[src/rtl/vertex_fv_sequencer_pkg.sv]
// Shared types and default sizing for the Vertex RS -> PE feature-vector sequencer.
package vertex_fv_sequencer_pkg;

  localparam int unsigned Max_FV_num      = 16;
  localparam int unsigned Mult_per_PE     = 4;
  localparam int unsigned Max_outstanding = 4;

  typedef enum logic [1:0] {
    IDLE  = 2'd0,
    ISSUE = 2'd1,
    DRAIN = 2'd2,
    DONE  = 2'd3
  } vfs_state_t;

endpackage

[src/rtl/vfs_credit_counter.sv]
// Up/down credit counter for in-flight PE chunks; flags are for the upcoming count.
module vfs_credit_counter #(
  parameter int unsigned MAX_COUNT = 4
) (
  input  logic clk,
  input  logic reset,
  input  logic inc,
  input  logic dec,
  output logic full_next_c,
  output logic empty_next_c,
  output logic underflow_c
);

  localparam int unsigned CW = $clog2(MAX_COUNT) + 1;

  logic [CW-1:0] count;
  logic [CW-1:0] count_next;

  // A return with nothing outstanding is flagged and leaves the count at zero.
  always_comb begin
    count_next  = count;
    underflow_c = 1'b0;
    if (inc && !dec) begin
      count_next = count + CW'(1);
    end else if (dec && !inc) begin
      if (count == '0) underflow_c = 1'b1;
      else             count_next  = count - CW'(1);
    end
  end

  assign full_next_c  = (count_next == CW'(MAX_COUNT));
  assign empty_next_c = (count_next == '0);

  always_ff @(posedge clk or negedge reset) begin
    if (!reset) count <= '0;
    else        count <= count_next;
  end

endmodule

[src/rtl/vertex_fv_sequencer.sv]
// Sweeps the RS feature-vector window in MULT_PER_PE chunks, paced by PE ready and
// limited by an in-flight credit count; pulses complete once all results are back.
module vertex_fv_sequencer
  import vertex_fv_sequencer_pkg::*;
#(
  parameter int unsigned MAX_FV_NUM      = Max_FV_num,
  parameter int unsigned MULT_PER_PE     = Mult_per_PE,
  parameter int unsigned MAX_OUTSTANDING = Max_outstanding,
  localparam int unsigned IW = $clog2(MAX_FV_NUM),
  localparam int unsigned NW = IW + 1
) (
  input  logic                   clk,
  input  logic                   reset,
  input  logic                   fire,
  input  logic [NW-1:0]          cfg_num_fv,
  input  logic                   pe_ready,
  input  logic                   pe_result_valid,
  output logic                   issue_valid,
  output logic [IW-1:0]          start_idx,
  output logic [MULT_PER_PE-1:0] lane_mask,
  output logic                   complete,
  output logic                   busy,
  output logic                   err
);

  vfs_state_t            state, state_d;
  logic                  issue_valid_d, complete_d, busy_d, err_d, go_done;
  logic [IW-1:0]         start_idx_d;
  logic [MULT_PER_PE-1:0] lane_mask_d;
  logic [NW-1:0]         num_fv, num_fv_d;
  logic [NW-1:0]         cfg_clamp_c, next_base_c;
  logic                  accept_c, last_chunk_c;
  logic                  full_next_c, empty_next_c, underflow_c;

  function automatic logic [MULT_PER_PE-1:0] chunk_mask(input logic [NW-1:0] base,
                                                        input logic [NW-1:0] num);
    logic [NW:0] idx;
    chunk_mask = '0;
    for (int i = 0; i < int'(MULT_PER_PE); i++) begin
      idx           = (NW+1)'(base) + (NW+1)'(i);
      chunk_mask[i] = (idx < (NW+1)'(num));
    end
  endfunction

  assign cfg_clamp_c  = (cfg_num_fv > NW'(MAX_FV_NUM)) ? NW'(MAX_FV_NUM) : cfg_num_fv;
  assign accept_c     = issue_valid && pe_ready;
  assign next_base_c  = NW'(start_idx) + NW'(MULT_PER_PE);
  assign last_chunk_c = (next_base_c >= num_fv);

  vfs_credit_counter #(
    .MAX_COUNT(MAX_OUTSTANDING)
  ) u_credit (
    .clk         (clk),
    .reset       (reset),
    .inc         (accept_c),
    .dec         (pe_result_valid),
    .full_next_c (full_next_c),
    .empty_next_c(empty_next_c),
    .underflow_c (underflow_c)
  );

  // Next-state and next-output logic; every output is registered below.
  always_comb begin
    state_d       = state;
    issue_valid_d = issue_valid;
    start_idx_d   = start_idx;
    lane_mask_d   = lane_mask;
    complete_d    = 1'b0;
    busy_d        = busy;
    err_d         = err | underflow_c;
    num_fv_d      = num_fv;
    go_done       = 1'b0;

    if (fire && state != IDLE) err_d = 1'b1;

    case (state)
      IDLE: begin
        if (fire) begin
          num_fv_d    = cfg_clamp_c;
          start_idx_d = '0;
          if (cfg_num_fv > NW'(MAX_FV_NUM)) err_d = 1'b1;
          if (cfg_clamp_c == '0) begin
            go_done = 1'b1;
          end else begin
            state_d       = ISSUE;
            issue_valid_d = 1'b1;
            busy_d        = 1'b1;
            lane_mask_d   = chunk_mask('0, cfg_clamp_c);
          end
        end
      end
      ISSUE: begin
        issue_valid_d = !full_next_c;
        if (accept_c) begin
          if (last_chunk_c) begin
            issue_valid_d = 1'b0;
            if (empty_next_c) go_done = 1'b1;
            else              state_d = DRAIN;
          end else begin
            start_idx_d = IW'(next_base_c);
            lane_mask_d = chunk_mask(next_base_c, num_fv);
          end
        end
      end
      DRAIN: begin
        if (empty_next_c) go_done = 1'b1;
      end
      DONE: begin
        state_d = IDLE;
      end
    endcase

    if (go_done) begin
      state_d       = DONE;
      complete_d    = 1'b1;
      busy_d        = 1'b0;
      issue_valid_d = 1'b0;
      start_idx_d   = '0;
      lane_mask_d   = '0;
    end
  end

  always_ff @(posedge clk or negedge reset) begin
    if (!reset) begin
      state       <= IDLE;
      issue_valid <= 1'b0;
      start_idx   <= '0;
      lane_mask   <= '0;
      complete    <= 1'b0;
      busy        <= 1'b0;
      err         <= 1'b0;
      num_fv      <= '0;
    end else begin
      state       <= state_d;
      issue_valid <= issue_valid_d;
      start_idx   <= start_idx_d;
      lane_mask   <= lane_mask_d;
      complete    <= complete_d;
      busy        <= busy_d;
      err         <= err_d;
      num_fv      <= num_fv_d;
    end
  end

endmodule

[config.mk]
export PLATFORM = ihp-sg13g2
export DESIGN_NAME = vertex_fv_sequencer
export DESIGN_NICKNAME = d
export VERILOG_FILES = /design/src/rtl/vertex_fv_sequencer_pkg.sv /design/src/rtl/vfs_credit_counter.sv /design/src/rtl/vertex_fv_sequencer.sv
export SDC_FILE = /design/constraint.sdc
export NUM_CORES = 1
export LEC_CHECK = 0
export BUFFER_PORTS_ARGS = -buffer_cell sg13g2_buf_2
export CORE_AREA = 22 22 85 88
export CTS_BUF_LIST = sg13g2_buf_4 sg13g2_buf_8
export DETAILED_ROUTE_END_ITERATION = 8
export DIE_AREA = 0 0 107 110
export PLACE_DENSITY = 0.84
export SYNTH_ARGS = -nofsm -noshare
export SYNTH_HDL_FRONTEND = slang
export SYNTH_SLANG_ARGS = --single-unit
[constraint.sdc]
create_clock -name clk -period 3.25 [get_ports clk]
set_clock_uncertainty 0.1 [all_clocks]
set_input_delay 0.325 -clock clk [delete_from_list [all_inputs] [get_ports clk]]
set_output_delay 0.325 -clock clk [all_outputs]
set_load 0.01 [all_outputs]
[ihp-sg13g2_excerpts/config.mk]
# Some lines of ihp-sg13g2/config.mk
# The design's config.mk overrides what is set with ?=.
export DONT_USE_CELLS += \
sg13g2_lgcp_1 \
sg13g2_sighold \
sg13g2_slgcp_1 \
sg13g2_dfrbp_2
export MIN_ROUTING_LAYER    ?= Metal2
export MAX_ROUTING_LAYER    ?= Metal5
[ihp-sg13g2_excerpts/tech.lef]
# Some lines of ihp-sg13g2/lef/sg13g2_tech.lef
LAYER Metal2
  TYPE ROUTING ;
  DIRECTION VERTICAL ;
  PITCH 0.48 ;
  WIDTH 0.20 ;
END Metal2
LAYER Metal3
  TYPE ROUTING ;
  DIRECTION HORIZONTAL ;
  PITCH 0.42 ;
  WIDTH 0.20 ;
END Metal3
LAYER Metal4
  TYPE ROUTING ;
  DIRECTION VERTICAL ;
  PITCH 0.48 ;
  WIDTH 0.20 ;
END Metal4
LAYER Metal5
  TYPE ROUTING ;
  DIRECTION HORIZONTAL ;
  PITCH 0.42 ;
  WIDTH 0.20 ;
END Metal5
# Some lines of ihp-sg13g2/lef/sg13g2_stdcell.lef
SITE CoreSite
  CLASS CORE ;
  SIZE 0.48 BY 3.78 ;
END CoreSite
[ihp-sg13g2_excerpts/setRC.tcl]
# Some lines of ihp-sg13g2/setRC.tcl
# Resistance in kohm and capacitance in pF, per um of wire. Final timing uses extracted values instead.
set_layer_rc -layer Metal2 -resistance 2.53519E-03 -capacitance 1.69121E-04
set_layer_rc -layer Metal3 -resistance 1.54329E-03 -capacitance 1.82832E-04
set_layer_rc -layer Metal4 -resistance 6.31424E-04 -capacitance 1.66454E-04
set_layer_rc -layer Metal5 -resistance 6.84051E-04 -capacitance 8.57431E-05
set_wire_rc -signal -resistance 2.07259E-03 -capacitance 1.73072E-04
set_wire_rc -clock -resistance 2.48603E-03 -capacitance 1.44812E-04
[ihp-sg13g2_excerpts/cells.lib]
/* An excerpt, not the whole library; the values are those that the flow read. It holds, for a
   selection of cell families, the type with the most instances after synthesis of the first run.
   Some cells of the worst setup path after layout of the first run are included. Delay tables are
   given for some arcs of that path, cut to the rows and columns near its slews and loads. Of an
   arc's conditions, only those that set its delay on the path are kept. Other cells, attributes and
   tables are omitted. */
/* ihp-sg13g2/lib/sg13g2_stdcell_typ_1p20V_25C.lib */
library (sg13g2_stdcell_typ_1p20V_25C) {
  delay_model : table_lookup;
  capacitive_load_unit (1,pf);
  leakage_power_unit : "1pW";
  time_unit : "1ns";
  voltage_unit : "1V";
  input_threshold_pct_fall : 50;
  input_threshold_pct_rise : 50;
  nom_temperature : 25;
  nom_voltage : 1.2;
  output_threshold_pct_fall : 50;
  output_threshold_pct_rise : 50;
  slew_lower_threshold_pct_fall : 20;
  slew_lower_threshold_pct_rise : 20;
  slew_upper_threshold_pct_fall : 80;
  slew_upper_threshold_pct_rise : 80;
  operating_conditions (sg13g2_stdcell_typ_1p20V_25C) {
    process : 1;
    temperature : 25;
    voltage : 1.2;
  }
  lu_table_template (TIMING_DELAY_7x7ds1) {
    variable_1 : input_net_transition;
    variable_2 : total_output_net_capacitance;
  }
  cell (sg13g2_a221oi_1) {
    area : 14.5152;
    pin (Y) {
      direction : "output";
      function : "!((A1*A2)+(B1*B2)+C1)";
      timing () {
        related_pin : "B2";
        timing_sense : negative_unate;
        timing_type : combinational;
        when : "(A1 * !A2 * B1 * !C1)";
        cell_rise (TIMING_DELAY_7x7ds1) {
          index_1 ("0.174, 0.3294");
          index_2 ("0.001, 0.0234, 0.039");
          values ( \
            "0.157489, 0.364341, 0.502094", \
            "0.190059, 0.415989, 0.55627" \
          );
        }
      }
    }
    pin (A1) {
      direction : "input";
      capacitance : 0.00296655;
    }
    pin (A2) {
      direction : "input";
      capacitance : 0.00300247;
    }
    pin (B1) {
      direction : "input";
      capacitance : 0.00292453;
    }
    pin (B2) {
      direction : "input";
      capacitance : 0.00302059;
    }
    pin (C1) {
      direction : "input";
      capacitance : 0.0028559;
    }
  }
  cell (sg13g2_dfrbpq_1) {
    area : 48.9888;
    cell_leakage_power : 510.516;
    pin (Q) {
      direction : "output";
      function : "IQ";
    }
    pin (CLK) {
      direction : "input";
      capacitance : 0.00276968;
    }
    pin (D) {
      direction : "input";
      capacitance : 0.00141962;
    }
    pin (RESET_B) {
      direction : "input";
      capacitance : 0.00508666;
    }
    ff (IQ,IQN) {
      clear : "RESET_B'";
      clocked_on : "CLK";
      next_state : "D";
    }
  }
  cell (sg13g2_inv_1) {
    area : 5.4432;
    pin (Y) {
      direction : "output";
      function : "!(A)";
      timing () {
        related_pin : "A";
        timing_sense : negative_unate;
        timing_type : combinational;
        cell_fall (TIMING_DELAY_7x7ds1) {
          index_1 ("0.174, 0.3294, 0.6408");
          index_2 ("0.001, 0.0234, 0.039");
          values ( \
            "0.0504068, 0.151895, 0.196172", \
            "0.0639681, 0.20284, 0.259958", \
            "0.0825663, 0.278092, 0.355484" \
          );
        }
      }
    }
    pin (A) {
      direction : "input";
      capacitance : 0.00286745;
    }
  }
  cell (sg13g2_mux2_1) {
    area : 18.144;
    pin (X) {
      direction : "output";
      function : "(!S*A0)+(S*A1)";
      timing () {
        related_pin : "S";
        timing_sense : negative_unate;
        timing_type : combinational;
        when : "(A0 * !A1)";
        cell_rise (TIMING_DELAY_7x7ds1) {
          index_1 ("0.174, 0.3294");
          index_2 ("0.001, 0.0234, 0.039");
          values ( \
            "0.169573, 0.238893, 0.282511", \
            "0.198968, 0.268352, 0.312032" \
          );
        }
      }
    }
    pin (A0) {
      direction : "input";
      capacitance : 0.00278055;
    }
    pin (A1) {
      direction : "input";
      capacitance : 0.00288461;
    }
    pin (S) {
      direction : "input";
      capacitance : 0.00505031;
    }
  }
  cell (sg13g2_nand2_1) {
    area : 7.2576;
    cell_leakage_power : 81.2456;
    pin (Y) {
      direction : "output";
      function : "!(A*B)";
    }
    pin (A) {
      direction : "input";
      capacitance : 0.00288593;
    }
    pin (B) {
      direction : "input";
      capacitance : 0.00297812;
    }
  }
  cell (sg13g2_nand3_1) {
    area : 9.072;
    pin (Y) {
      direction : "output";
      function : "!(A*B*C)";
      timing () {
        related_pin : "C";
        timing_sense : negative_unate;
        timing_type : combinational;
        cell_fall (TIMING_DELAY_7x7ds1) {
          index_1 ("0.0186, 0.0966, 0.174, 0.3294");
          index_2 ("0.0234, 0.039");
          values ( \
            "0.192513, 0.285443", \
            "0.223763, 0.317191", \
            "0.250183, 0.344842", \
            "0.295429, 0.395541" \
          );
        }
      }
    }
    pin (A) {
      direction : "input";
      capacitance : 0.00287977;
    }
    pin (B) {
      direction : "input";
      capacitance : 0.00300949;
    }
    pin (C) {
      direction : "input";
      capacitance : 0.00297917;
    }
  }
  cell (sg13g2_o21ai_1) {
    area : 9.072;
    cell_leakage_power : 126.64;
    pin (Y) {
      direction : "output";
      function : "!((A1+A2)*B1)";
      timing () {
        related_pin : "A1";
        timing_sense : negative_unate;
        timing_type : combinational;
        cell_rise (TIMING_DELAY_7x7ds1) {
          index_1 ("0.0186, 0.0966, 0.174");
          index_2 ("0.001, 0.0234");
          values ( \
            "0.0668415, 0.223627", \
            "0.0953483, 0.256032", \
            "0.113884, 0.283765" \
          );
        }
      }
    }
    pin (A1) {
      direction : "input";
      capacitance : 0.00337155;
    }
    pin (A2) {
      direction : "input";
      capacitance : 0.0033406;
    }
    pin (B1) {
      direction : "input";
      capacitance : 0.00320963;
    }
  }
}
== After elaboration in Yosys (flattened, before gate mapping) ==
Cells that the tools add are included.
Widths: inputs -> output; s select.
Word-level totals
  register bits: 22
  output and inout bits: 12
Operators by class
  bitwise gates (word level): 1
  equal/unequal tests: 11
  add/sub/neg operators: 6
  multiplexer cells: 44
  reductions and logical operators: 22
  order comparisons: 10
Operators by type and width (count)
  $mux 4: 9
  $mux 1: 20
  $lt 6x5->1: 3
  $pmux 4 s2: 2
  $ne 3x3->1 const B: 5
  $add 5x2->6 const B: 2
  $mux 2: 6
  $lt 1x5->1 const A: 2
  $lt 2x5->1 const A: 2
  $mux 3: 3
  $add 5x1->6 const B: 1
  $logic_not 3->1: 2
  $pmux 2 s3: 1
  $reduce_and 3->1: 2
  $reduce_and 6->1: 1
  $reduce_bool 2->1: 3
  $add 4x3->5 const B: 1
  $ge 5x5->1: 1
  $gt 5x5->1 const B: 1
  $logic_not 5->1: 1
  $lt 5x5->1: 1
  $mux 5: 1
  $reduce_and 5->1: 1
  $eq 2x2->1 const B: 2
  other kinds (16): 21

== Depth between registers and ports, before layout ==
Gate-level depths: netlist of the first run.
  depth in word-level cells: 12
  gate-level depth with buffers: 9
  gate-level depth less buffers: 8

== Modules after synthesis ==
Synthesis of the first run repeated with hierarchy kept, for this count alone.
Unflattened totals
  cell total of the unflattened synthesis: 163
  area, all modules: 2465.7 µm²
By module, submodules not included
  vertex_fv_sequencer: cells an instance 126, times used 1, seq. area each 832.8 µm², area an instance 1926.9 µm²
  vfs_credit_counter: cells an instance 37, times used 1, seq. area each 147.0 µm², area an instance 538.8 µm²

== Least setup slack after synthesis of the first run ==
No wires, ideal clock.
  kind: input -> register
  start: input port pe_result_valid
  end: register lane_mask[3]
  stages on the path: 7
  path slack: 1.798 ns
  arrival: 1.234 ns
  path through: nand3b_1 a221oi_1 inv_1 o21ai_1 nand3_1 buf_4 mux2_1
On the way
  longest elaborated chain between the ends: 10
Ends and longest elaborated chain
  from (decl): RTL line vertex_fv_sequencer.sv:17  | input logic pe_result_valid,
  $logic_and 1x1->1 / $logic_not 1->1 (equally long branches): RTL line vfs_credit_counter.sv:25, vfs_credit_counter.sv:23
  $mux 3 / $logic_and 1x1->1 (equally long branches): RTL line vfs_credit_counter.sv:25, vfs_credit_counter.sv:23
  $mux 3 *: RTL line vfs_credit_counter.sv:23  | if (inc && !dec) begin
  $logic_not 3->1 *: RTL line vfs_credit_counter.sv:32  | assign empty_next_c = (count_next == '0);
  $mux 1 *: RTL line vertex_fv_sequencer.sv:97, vertex_fv_sequencer.sv:106
  $mux 1: RTL line vertex_fv_sequencer.sv:95  | if (last_chunk_c) begin
  $mux 1: RTL line vertex_fv_sequencer.sv:94  | if (accept_c) begin
  $pmux 1 s3 *: RTL line vertex_fv_sequencer.sv:76  | case (state)
  $ne 3x2->1 (no source line), or another cell as far along
  $reduce_and 5->1 (no source line)
  to (signal assigned): RTL line vertex_fv_sequencer.sv:137  | lane_mask <= lane_mask_d;
  to (decl): RTL line vertex_fv_sequencer.sv:20  | output logic [MULT_PER_PE-1:0] lane_mask,
Mark *: on every way between the ends. The rest lies on a longest branch, timed or not.
A chain may end at the register's enable or synchronous reset.

== Worst setup path in the final report of the first run ==
  start: register issue_valid
  end: register lane_mask[3]
On the way
  longest elaborated chain between the ends: 12
Ends and longest elaborated chain
  from (decl): RTL line vertex_fv_sequencer.sv:18  | output logic issue_valid,
  from (signal assigned): RTL line vertex_fv_sequencer.sv:135  | issue_valid <= issue_valid_d;
  $logic_and 1x1->1 *: RTL line vertex_fv_sequencer.sv:46  | assign accept_c = issue_valid && pe_ready;
  $logic_not 1->1: RTL line vfs_credit_counter.sv:25  | end else if (dec && !inc) begin
  $logic_and 1x1->1: RTL line vfs_credit_counter.sv:25
  $mux 3: RTL line vfs_credit_counter.sv:25
  $mux 3: RTL line vfs_credit_counter.sv:23
  $logic_not 3->1: RTL line vfs_credit_counter.sv:32
  $mux 1: RTL line vertex_fv_sequencer.sv:97, vertex_fv_sequencer.sv:106
  $mux 1: RTL line vertex_fv_sequencer.sv:95
  $mux 1: RTL line vertex_fv_sequencer.sv:94
  $pmux 1 s3: RTL line vertex_fv_sequencer.sv:76
  $ne 3x2->1 (no source line), or another cell as far along
  $reduce_and 5->1 (no source line)
Marked as above.

== The excerpt's cells in the synthesized netlist of the first run ==
Cells by type
  o21ai_1: count 25, total area 226.8 µm²
  dfrbpq_1: count 20, total area 979.8 µm²
  nand2_1: count 17, total area 123.4 µm²
  inv_1: count 11, total area 59.9 µm²
  nand3_1: count 5, total area 45.4 µm²
  mux2_1: count 4, total area 72.6 µm²
  a221oi_1: count 4, total area 58.1 µm²
  types not in the excerpt (21): count 79, total area 736.5 µm²
  all cells: count 165, total area 2302.3 µm²

== Cell delays on the worst setup path of the routed design of the first run ==
Extracted parasitics: loads include the wires, and delays are computed at the effective capacitance, not at the whole load.
Launch
  kind: register -> register
  clock arrival at the launching flip-flop: 0.1858 ns
Arc by arc
  dfrbpq_1: pins CLK -> Q, edges rise -> rise, wire delay to the input 0.0000 ns, input slew 0.0377 ns, fanout 4, load capacitance 0.0257 pF, cell delay 0.2370 ns, arrival at the output 0.4228 ns
  nand3b_1: pins C -> Y, edges rise -> fall, wire delay to the input 0.0007 ns, input slew 0.1103 ns, fanout 5, load capacitance 0.0219 pF, cell delay 0.2216 ns, arrival at the output 0.6451 ns
  a221oi_1: pins B2 -> Y, edges fall -> rise, wire delay to the input 0.0001 ns, input slew 0.2030 ns, fanout 4, load capacitance 0.0169 pF, cell delay 0.3124 ns, arrival at the output 0.9576 ns
  inv_1: pins A -> Y, edges rise -> fall, wire delay to the input 0.0003 ns, input slew 0.2751 ns, fanout 1, load capacitance 0.0035 pF, cell delay 0.0733 ns, arrival at the output 1.0312 ns
  o21ai_1: pins A1 -> Y, edges fall -> rise, wire delay to the input 0.0000 ns, input slew 0.0554 ns, fanout 2, load capacitance 0.0082 pF, cell delay 0.1310 ns, arrival at the output 1.1622 ns
  nand3_1: pins C -> Y, edges rise -> fall, wire delay to the input 0.0001 ns, input slew 0.1163 ns, fanout 5, load capacitance 0.0265 pF, cell delay 0.2493 ns, arrival at the output 1.4115 ns
  mux2_1: pins S -> X, edges fall -> rise, wire delay to the input 0.0001 ns, input slew 0.2421 ns, fanout 1, load capacitance 0.0036 pF, cell delay 0.1904 ns, arrival at the output 1.6020 ns
End of the path
  arrival: 1.6020 ns
  required time: 3.2187 ns
  path slack: 1.6166 ns

==> results of run 1 <==
-- per-stage QoR --
step           hold WS [ns]  area, sq um
4_1_cts               0.201         2530
6_report              0.195         2530
3_3_place_gp          0.179         2460
3_5_place_dp          0.189         2460
5_1_grt               0.211         2530
2_1_floorplan         0.179         2310
-- state kept, by name (all words and copies together), names as in the netlist --
name	flops
busy	1
complete	1
err	1
issue_valid	1
lane_mask	4
num_fv	5
start_idx	2
state	2
u_credit.count	3
-- logic make-up (layout without fill, tap and decap cells) --
family,count (synthesis),after routing,synth area share [%]
and+or+nand+nor,68,68,26.0
other,1,2,0.315
AOI/OAI and AO/OA,51,51,21.7
muxes,4,4,3.15
DFF,20,20,42.6
buffers and inverters,21,44,6.30
-- layer usage --
metal / vias to the layer above / wire length [um] / GRT usage (%)
Metal3: 46 / 1670 / 7.23
Metal2: 573 / 2370 / 15.8
Metal5: - / 0 / 0
Metal4: 0 / 275 / 0.449
Metal1: 642 / - / -
-- layout by cell type, fill, tap and decap left out, drive strengths merged --
master	netlist	final
o21ai	25	25
nand4	4	4
nand3b	2	2
or4	2	2
nand2b	2	2
nor2b	2	2
a22oi	4	4
or2	4	4
and2	6	6
nand3	5	5
or3	2	2
inv	12	12
nand2	18	18
tielo	1	2
buf	9	32
mux2	4	4
dfrbpq	20	20
nor2	15	15
nor4	1	1
a21oi	16	16
nor3	5	5
a21o	2	2
a221oi	4	4
-- how the worst max path moves through the flow --
stage	startpoint	to	slack, ns	cells past startpoint
6_report	issue_valid$_DFFE_PN0P_	lane_mask[3]$_DFFE_PN0P_	1.62	6
5_1_grt	issue_valid$_DFFE_PN0P_	lane_mask[2]$_DFFE_PN0P_	1.47	6
4_1_cts	issue_valid$_DFFE_PN0P_	lane_mask[3]$_DFFE_PN0P_	1.62	6
3_5_place_dp	pe_result_valid	lane_mask[3]$_DFFE_PN0P_	1.47	7
3_3_place_gp	pe_result_valid	lane_mask[3]$_DFFE_PN0P_	1.55	7
2_1_floorplan	pe_result_valid	lane_mask[3]$_DFFE_PN0P_	1.80	7
-- worst reg2reg max path: cells and delay by family, from the launching register on --
family	cells	stage delay (ns)
buf+inv	1	0.07
mux	1	0.19
flops	1	0.24
compound gates	2	0.44
simple gates	2	0.47
-- cell type report --
| cell class | count | area share (%) |
|---|---|---|
| multi-input cells | 123 | 46.2 |
| flip-flops and latches | 20 | 38.7 |
| repair buffers | 27 | 9.09 |
| clock buffers | 5 | 2.86 |
| inverters | 12 | 2.65 |
| tie cells | 2 | 0.573 |
-- report_power, final --
group          total [W]  switching, W  internal, W
Combinational   0.000431      0.000250     0.000180
Sequential      0.000543     0.0000663     0.000477
Clock           0.000109     0.0000524    0.0000565
==> flow_metrics.env, run 1 <==
export IMPL_cts_setup_buffers=0
export IMPL_vias_per_cell=6.67
export IMPL_whs_endpoint="busy$_DFFE_PN0P_"
export IMPL_cts_sinks=20
export IMPL_clk_latency_ns=0.19
export IMPL_drt_iter0_markers=164
export IMPL_syn_inst=165
export IMPL_dp_slack_ns=1.47
export IMPL_power_density_mw_per_mm2=427
export IMPL_rows=17
export IMPL_drive_above_1_share_pct=14.3
export IMPL_die_width_um=107
export IMPL_timing_final_ws_setup_ns=1.62
export IMPL_grt_pass1_wl_mm=7.21
export IMPL_cts_tree="built"
export IMPL_fillerInstances=238
export IMPL_p_leak_nw=102
export IMPL_route_detailed_drc=0
export IMPL_cts_buffer_depth=2
export IMPL_cp_slowest_cell="a221oi_1"
export IMPL_grt_usage_pct=5.62
export IMPL_core_sq_mm=0.00404
export IMPL_overflow=0
export IMPL_dr_pass1_iters=4
export IMPL_reg2reg_to="lane_mask[3]$_DFFE_PN0P_"
export IMPL_reg2reg_depth=6
export IMPL_path_clk_slew_ns=0.04
export IMPL_grt_pass1_vias=1208
export IMPL_dp_cells=184
export IMPL_required_ns=3.22
export IMPL_ys_top_cells_by_count="25 x o21ai_1, 20 x dfrbpq_1, 17 x nand2_1"
export IMPL_regArea_sq_um=980
export IMPL_multiInputGateArea_sq_mm=0.00117
export IMPL_cts_resized=0
export IMPL_synthDistinctLibCells=28
export IMPL_crit_arrival_ns=1.60
export IMPL_wl_mm=4.32
export IMPL_min_from="busy$_DFFE_PN0P_"
export IMPL_fin_tns_setup_ns=0
export IMPL_slew_limit_headroom_pct=89.0
export IMPL_start_util_pct=57.0
export IMPL_netlist_area_leader_share_pct=42.6
export IMPL_slew_viol_final=0
export IMPL_synthFlopType="dfrbpq_1"
export IMPL_rsz0062_at_grt="no"
export IMPL_ant_nets=0
export IMPL_synth_seq_cells=20
export IMPL_final_util_pct=62.7
export IMPL_synth_area_per_cell_sq_um=14.0
export IMPL_ff2ff_setup_slack_ns=1.62
export IMPL_finalPower_w=0.00108
export IMPL_fmax_ghz=0.612
export IMPL_cp_top_family="simple AND/OR/NAND/NOR gates"
export IMPL_synth_most_common_cell="o21ai_1"
export IMPL_cts_root_buffer="buf_4"
export IMPL_wire_per_inst_um=22.9
export IMPL_cts_htree_levels=2
export IMPL_crit_fanout=5
export IMPL_seq_area_frac_synth_pct=42.6
export IMPL_hold_path_depth=2
export IMPL_status="complete, no violations"
export IMPL_setup_viol=0
export IMPL_die_h_um=110
export IMPL_critical_path_max_stage_delay_ns=0.31
export IMPL_peakVddDrop_v=0.00220
export IMPL_port_buffers=19
export IMPL_crit_path_start_kind="flip-flop"
export IMPL_worstSetupPathType="reg -> reg"
export IMPL_r2r_start="issue_valid$_DFFE_PN0P_"
export IMPL_n_antenna_cell=0
export IMPL_period_share_pct=50.3
export IMPL_drv_fanout=0
export IMPL_synth_top_area_cell="dfrbpq_1"
export IMPL_worst_pin_slew_ns=0.275
export IMPL_vias=1261
export IMPL_grt_max_degree=9
export IMPL_min_path_type="reg -> reg"
export IMPL_min_period_ns=1.63
export IMPL_hold_buffers=0
export IMPL_syn2layout_area_growth_pct=10.1
export IMPL_fin_nets=201
export IMPL_ios=22
export IMPL_end_kind="flip-flop"
export IMPL_synth_area_leaders="dfrbpq_1 43%, o21ai_1 9.9%, a21oi_1 6.3%"
export IMPL_cap_violations=0
export IMPL_n_tap_cell=0
export IMPL_crit_chain="nand3b_1 > a221oi_1 > inv_1 > o21ai_1 > nand3_1 > mux2_1"
export IMPL_place_hpwl_mm=3.51
export IMPL_finalHoldViolations=0
export IMPL_stdcell_count=189
export IMPL_yosysWarnings=1
export IMPL_path_buf_inv=1
export IMPL_gp_congestion=0.503
export IMPL_synth_area_sq_mm=0.00230
export IMPL_cts_buffers=5
export IMPL_antenna_found_initial=0
export IMPL_dieArea_sq_mm=0.0118
Note: power is estimated with default switching activity, not from simulation.
==> run 2, diff against run 1 <==
- ABC_AREA: default -> 1
- CORE_AREA: 22 22 85 88 -> default
- CORE_MARGIN: default -> 22
- CORE_UTILIZATION: default -> 53
- DIE_AREA: 0 0 107 110 -> default
- PLACE_DENSITY: 0.84 -> 0.79
- clock period: 3.25 -> 1.5 ns (I/O delays scaled with it)
==> flow_metrics.env, run 2 <==
export IMPL_cts_sinks=20
export IMPL_core_sq_mm=0.00429
export IMPL_fin_nets=251
export IMPL_layout_common_cells="34 x nand2_1, 26 x inv_1, 25 x nand2_2"
export IMPL_cap_violations=0
export IMPL_dieArea_sq_mm=0.0124
export IMPL_regMostFlops="num_fv"
export IMPL_crit_fanout=5
export IMPL_crit_path_start_kind="flip-flop"
export IMPL_clk_latency_ns=0.19
export IMPL_yosysWarnings=1
export IMPL_critical_path_max_stage_delay_ns=0.21
export IMPL_synth_area_sq_mm=0.00240
export IMPL_n_antenna_cell=0
export IMPL_rows=17
export IMPL_cp_top_family="simple AND/OR/NAND/NOR gates"
export IMPL_grt_max_degree=9
export IMPL_syn_inst=194
export IMPL_fillerInstances=237
export IMPL_synthDistinctLibCells=23
export IMPL_ios=22
export IMPL_die_h_um=111
export IMPL_n_tap_cell=0
export IMPL_crit_chain="nor2_2 > nand2_2 > nand3_1 > nand3_1 > nor3_2 > nand2_2 > a21oi_2 > nand2_2 > buf_8 > nand2_2 > nand2_1"
export IMPL_grt_use_metal4_pct=0.433
export IMPL_period_share_pct=103
export IMPL_crit_arrival_ns=1.52
export IMPL_worst_pin_slew_ns=0.227
export IMPL_finalPower_w=0.00273
export IMPL_cts_buffers=5
export IMPL_ys_top_cells_by_count="51 x nand2_1, 26 x inv_1, 23 x nor2_1"
export IMPL_status="finished with violations"
export IMPL_failed_checks="negative setup slack"
export IMPL_largest_reg_flops=5
export IMPL_metal2_usage_pct=16.0
export IMPL_final_util_pct=67.6
export IMPL_fin_tns_setup_ns=-0.263
export IMPL_fin_area_sq_mm=0.00290
export IMPL_synth_top_area_cell="dfrbpq_1"
export IMPL_synth_seq_cells=20
export IMPL_vias_per_cell=5.97
export IMPL_start_util_pct=55.9
export IMPL_synth_area_leaders="dfrbpq_1 41%, nand2_1 15%, nor2_1 7.0%"
export IMPL_whs_ns=0.0548
export IMPL_port_buffers=19
export IMPL_hold_buffers=0
export IMPL_route_detailed_drc=0
export IMPL_dr_pass1_iters=4
export IMPL_setup_viol=6
export IMPL_fmax_ghz=0.645
export IMPL_crit_top_cell="nand2_2"
export IMPL_place_hpwl_mm=3.93
export IMPL_syn2layout_area_growth_pct=21.0
export IMPL_cp_slowest_cell="dfrbpq_2"
export IMPL_cts_tree="built"
export IMPL_rsz0062_at_grt="yes"
export IMPL_wire_per_inst_um=21.5
export IMPL_drive_above_1_share_pct=28.0
export IMPL_place_area_sq_mm=0.00263
export IMPL_power_density_mw_per_mm2=942
export IMPL_antenna_found_initial=0
export IMPL_wl_mm=5.14
export IMPL_peakVddDrop_v=0.00791
export IMPL_grt_usage_pct=5.72
export IMPL_p_leak_nw=100
export IMPL_seq_area_frac_synth_pct=40.9
export IMPL_cts_buffer_depth=2
export IMPL_min_period_ns=1.55
export IMPL_synth_area_per_cell_sq_um=12.3
export IMPL_cts_htree_levels=2
export IMPL_use_metal3_pct=7.61
export IMPL_netlist_area_leader_share_pct=40.9
export IMPL_grt_pass1_wl_mm=7.76
export IMPL_grt_busiest_layer="Metal2"
export IMPL_worstSetupPathType="reg -> reg"
export IMPL_required_ns=1.47
export IMPL_path_buf_inv=1
export IMPL_synth_most_common_cell="nand2_1"
export IMPL_top_regs="num_fv x5, lane_mask x4, u_credit.count x3"
export IMPL_slew_limit_headroom_pct=90.9
export IMPL_die_width_um=111
export IMPL_slew_viol_final=0
export IMPL_min_path_type="in -> reg"
export IMPL_grt_pass1_vias=1241
export IMPL_final_common_cell="nand2_1"
export IMPL_drv_fanout=0
export IMPL_drt_iter0_markers=165
export IMPL_synthFlopType="dfrbpq_1"
export IMPL_ant_nets=0
export IMPL_finalHoldViolations=0
export IMPL_path_clk_slew_ns=0.05
export IMPL_cts_root_buffer="buf_4"
export IMPL_timing_final_ws_setup_ns=-0.0509
export IMPL_gp_congestion=0.490
export IMPL_vias=1428
export IMPL_overflow=0
export IMPL_end_kind="flip-flop"
## run 2: cell types whose count changed in the layout (fill, tap and decap cells not counted), sizes merged, moves of 4 or more
cell / change
nand4: +7
a21oi: -6
buf: +15
nor2: +10
mux2: -4
nand3: +9
inv: +16
or2: -4
and2: -6
o21ai: -17
a221oi: -4
nand2: +41
## run 2: where the power goes
part           switching [W]  internal [W]
clock network       0.000116      0.000122
registers           0.000138       0.00105
logic               0.000765      0.000535
## run 2: layout make-up
cell class / count / area [sq um] / share of cell area, %
clock buffers: 5 / 72.6 / 2.50
tie cells: 2 / 14.5 / 0.501
repair buffers: 42 / 365 / 12.6
inverters: 28 / 160 / 5.51
flip-flops and latches: 20 / 989 / 34.1
multi-input cells: 142 / 1300 / 44.8
## run 2: layer usage
layer / vias up / routed length [um]
Metal5: - / 0
Metal1: 729 / -
Metal2: 641 / 2940
Metal4: 0 / 396
Metal3: 58 / 1800
## run 2: per-stage QoR
step	std cells	setup WS, ns
2_1_floorplan	195	0.103
3_3_place_gp	222	0.0561
6_report	239	-0.0509
4_1_cts	228	0.00201
3_5_place_dp	222	-0.0190
5_1_grt	239	-0.120
## run 2: what timing repair did
item,in CTS,in global routing
setup endpoints to repair,8,9
setup buffers,1,11
hold endpoints to repair,0,0
pin swaps,2,17
resized for setup,2,28
## run 2: kinds of logic (layout without fill, tap and decap cells)
group / count (synthesis) / in the layout / synth area share [%]
AOI/OAI and AO/OA: 19 / 19 / 7.50
xor gates and xnor gates: 2 / 2 / 1.21
buffers and inverters: 31 / 75 / 7.88
DFF: 20 / 20 / 40.9
other: 1 / 2 / 0.303
and+or+nand+nor: 121 / 121 / 42.2
## run 2: worst paths after layout
kind,start,slack [ns],cells after the start,end
worst max-delay path,u_credit.count[0]$_DFF_PN0_,-0.05,11,lane_mask[1]$_DFFE_PN0P_
worst min-delay path,cfg_num_fv[2],0.05,3,num_fv[2]$_DFFE_PN0P_
worst max register to register,u_credit.count[0]$_DFF_PN0_,-0.05,11,lane_mask[1]$_DFFE_PN0P_
worst min register to register,busy$_DFFE_PN0P_,0.19,2,busy$_DFFE_PN0P_
max in group asynchronous,reset,0.93,2,start_idx[3]$_DFFE_PN0P_
min in group asynchronous,reset,0.07,1,lane_mask[0]$_DFFE_PN0P_
## run 2: worst reg2reg max path, delay by kind of cell, from the launching register on
| kind | cells | stage delay [ns] |
|---|---|---|
| compound gates | 1 | 0.12 |
| buf+inv | 1 | 0.11 |
| flops | 1 | 0.21 |
| simple gates | 9 | 0.87 |
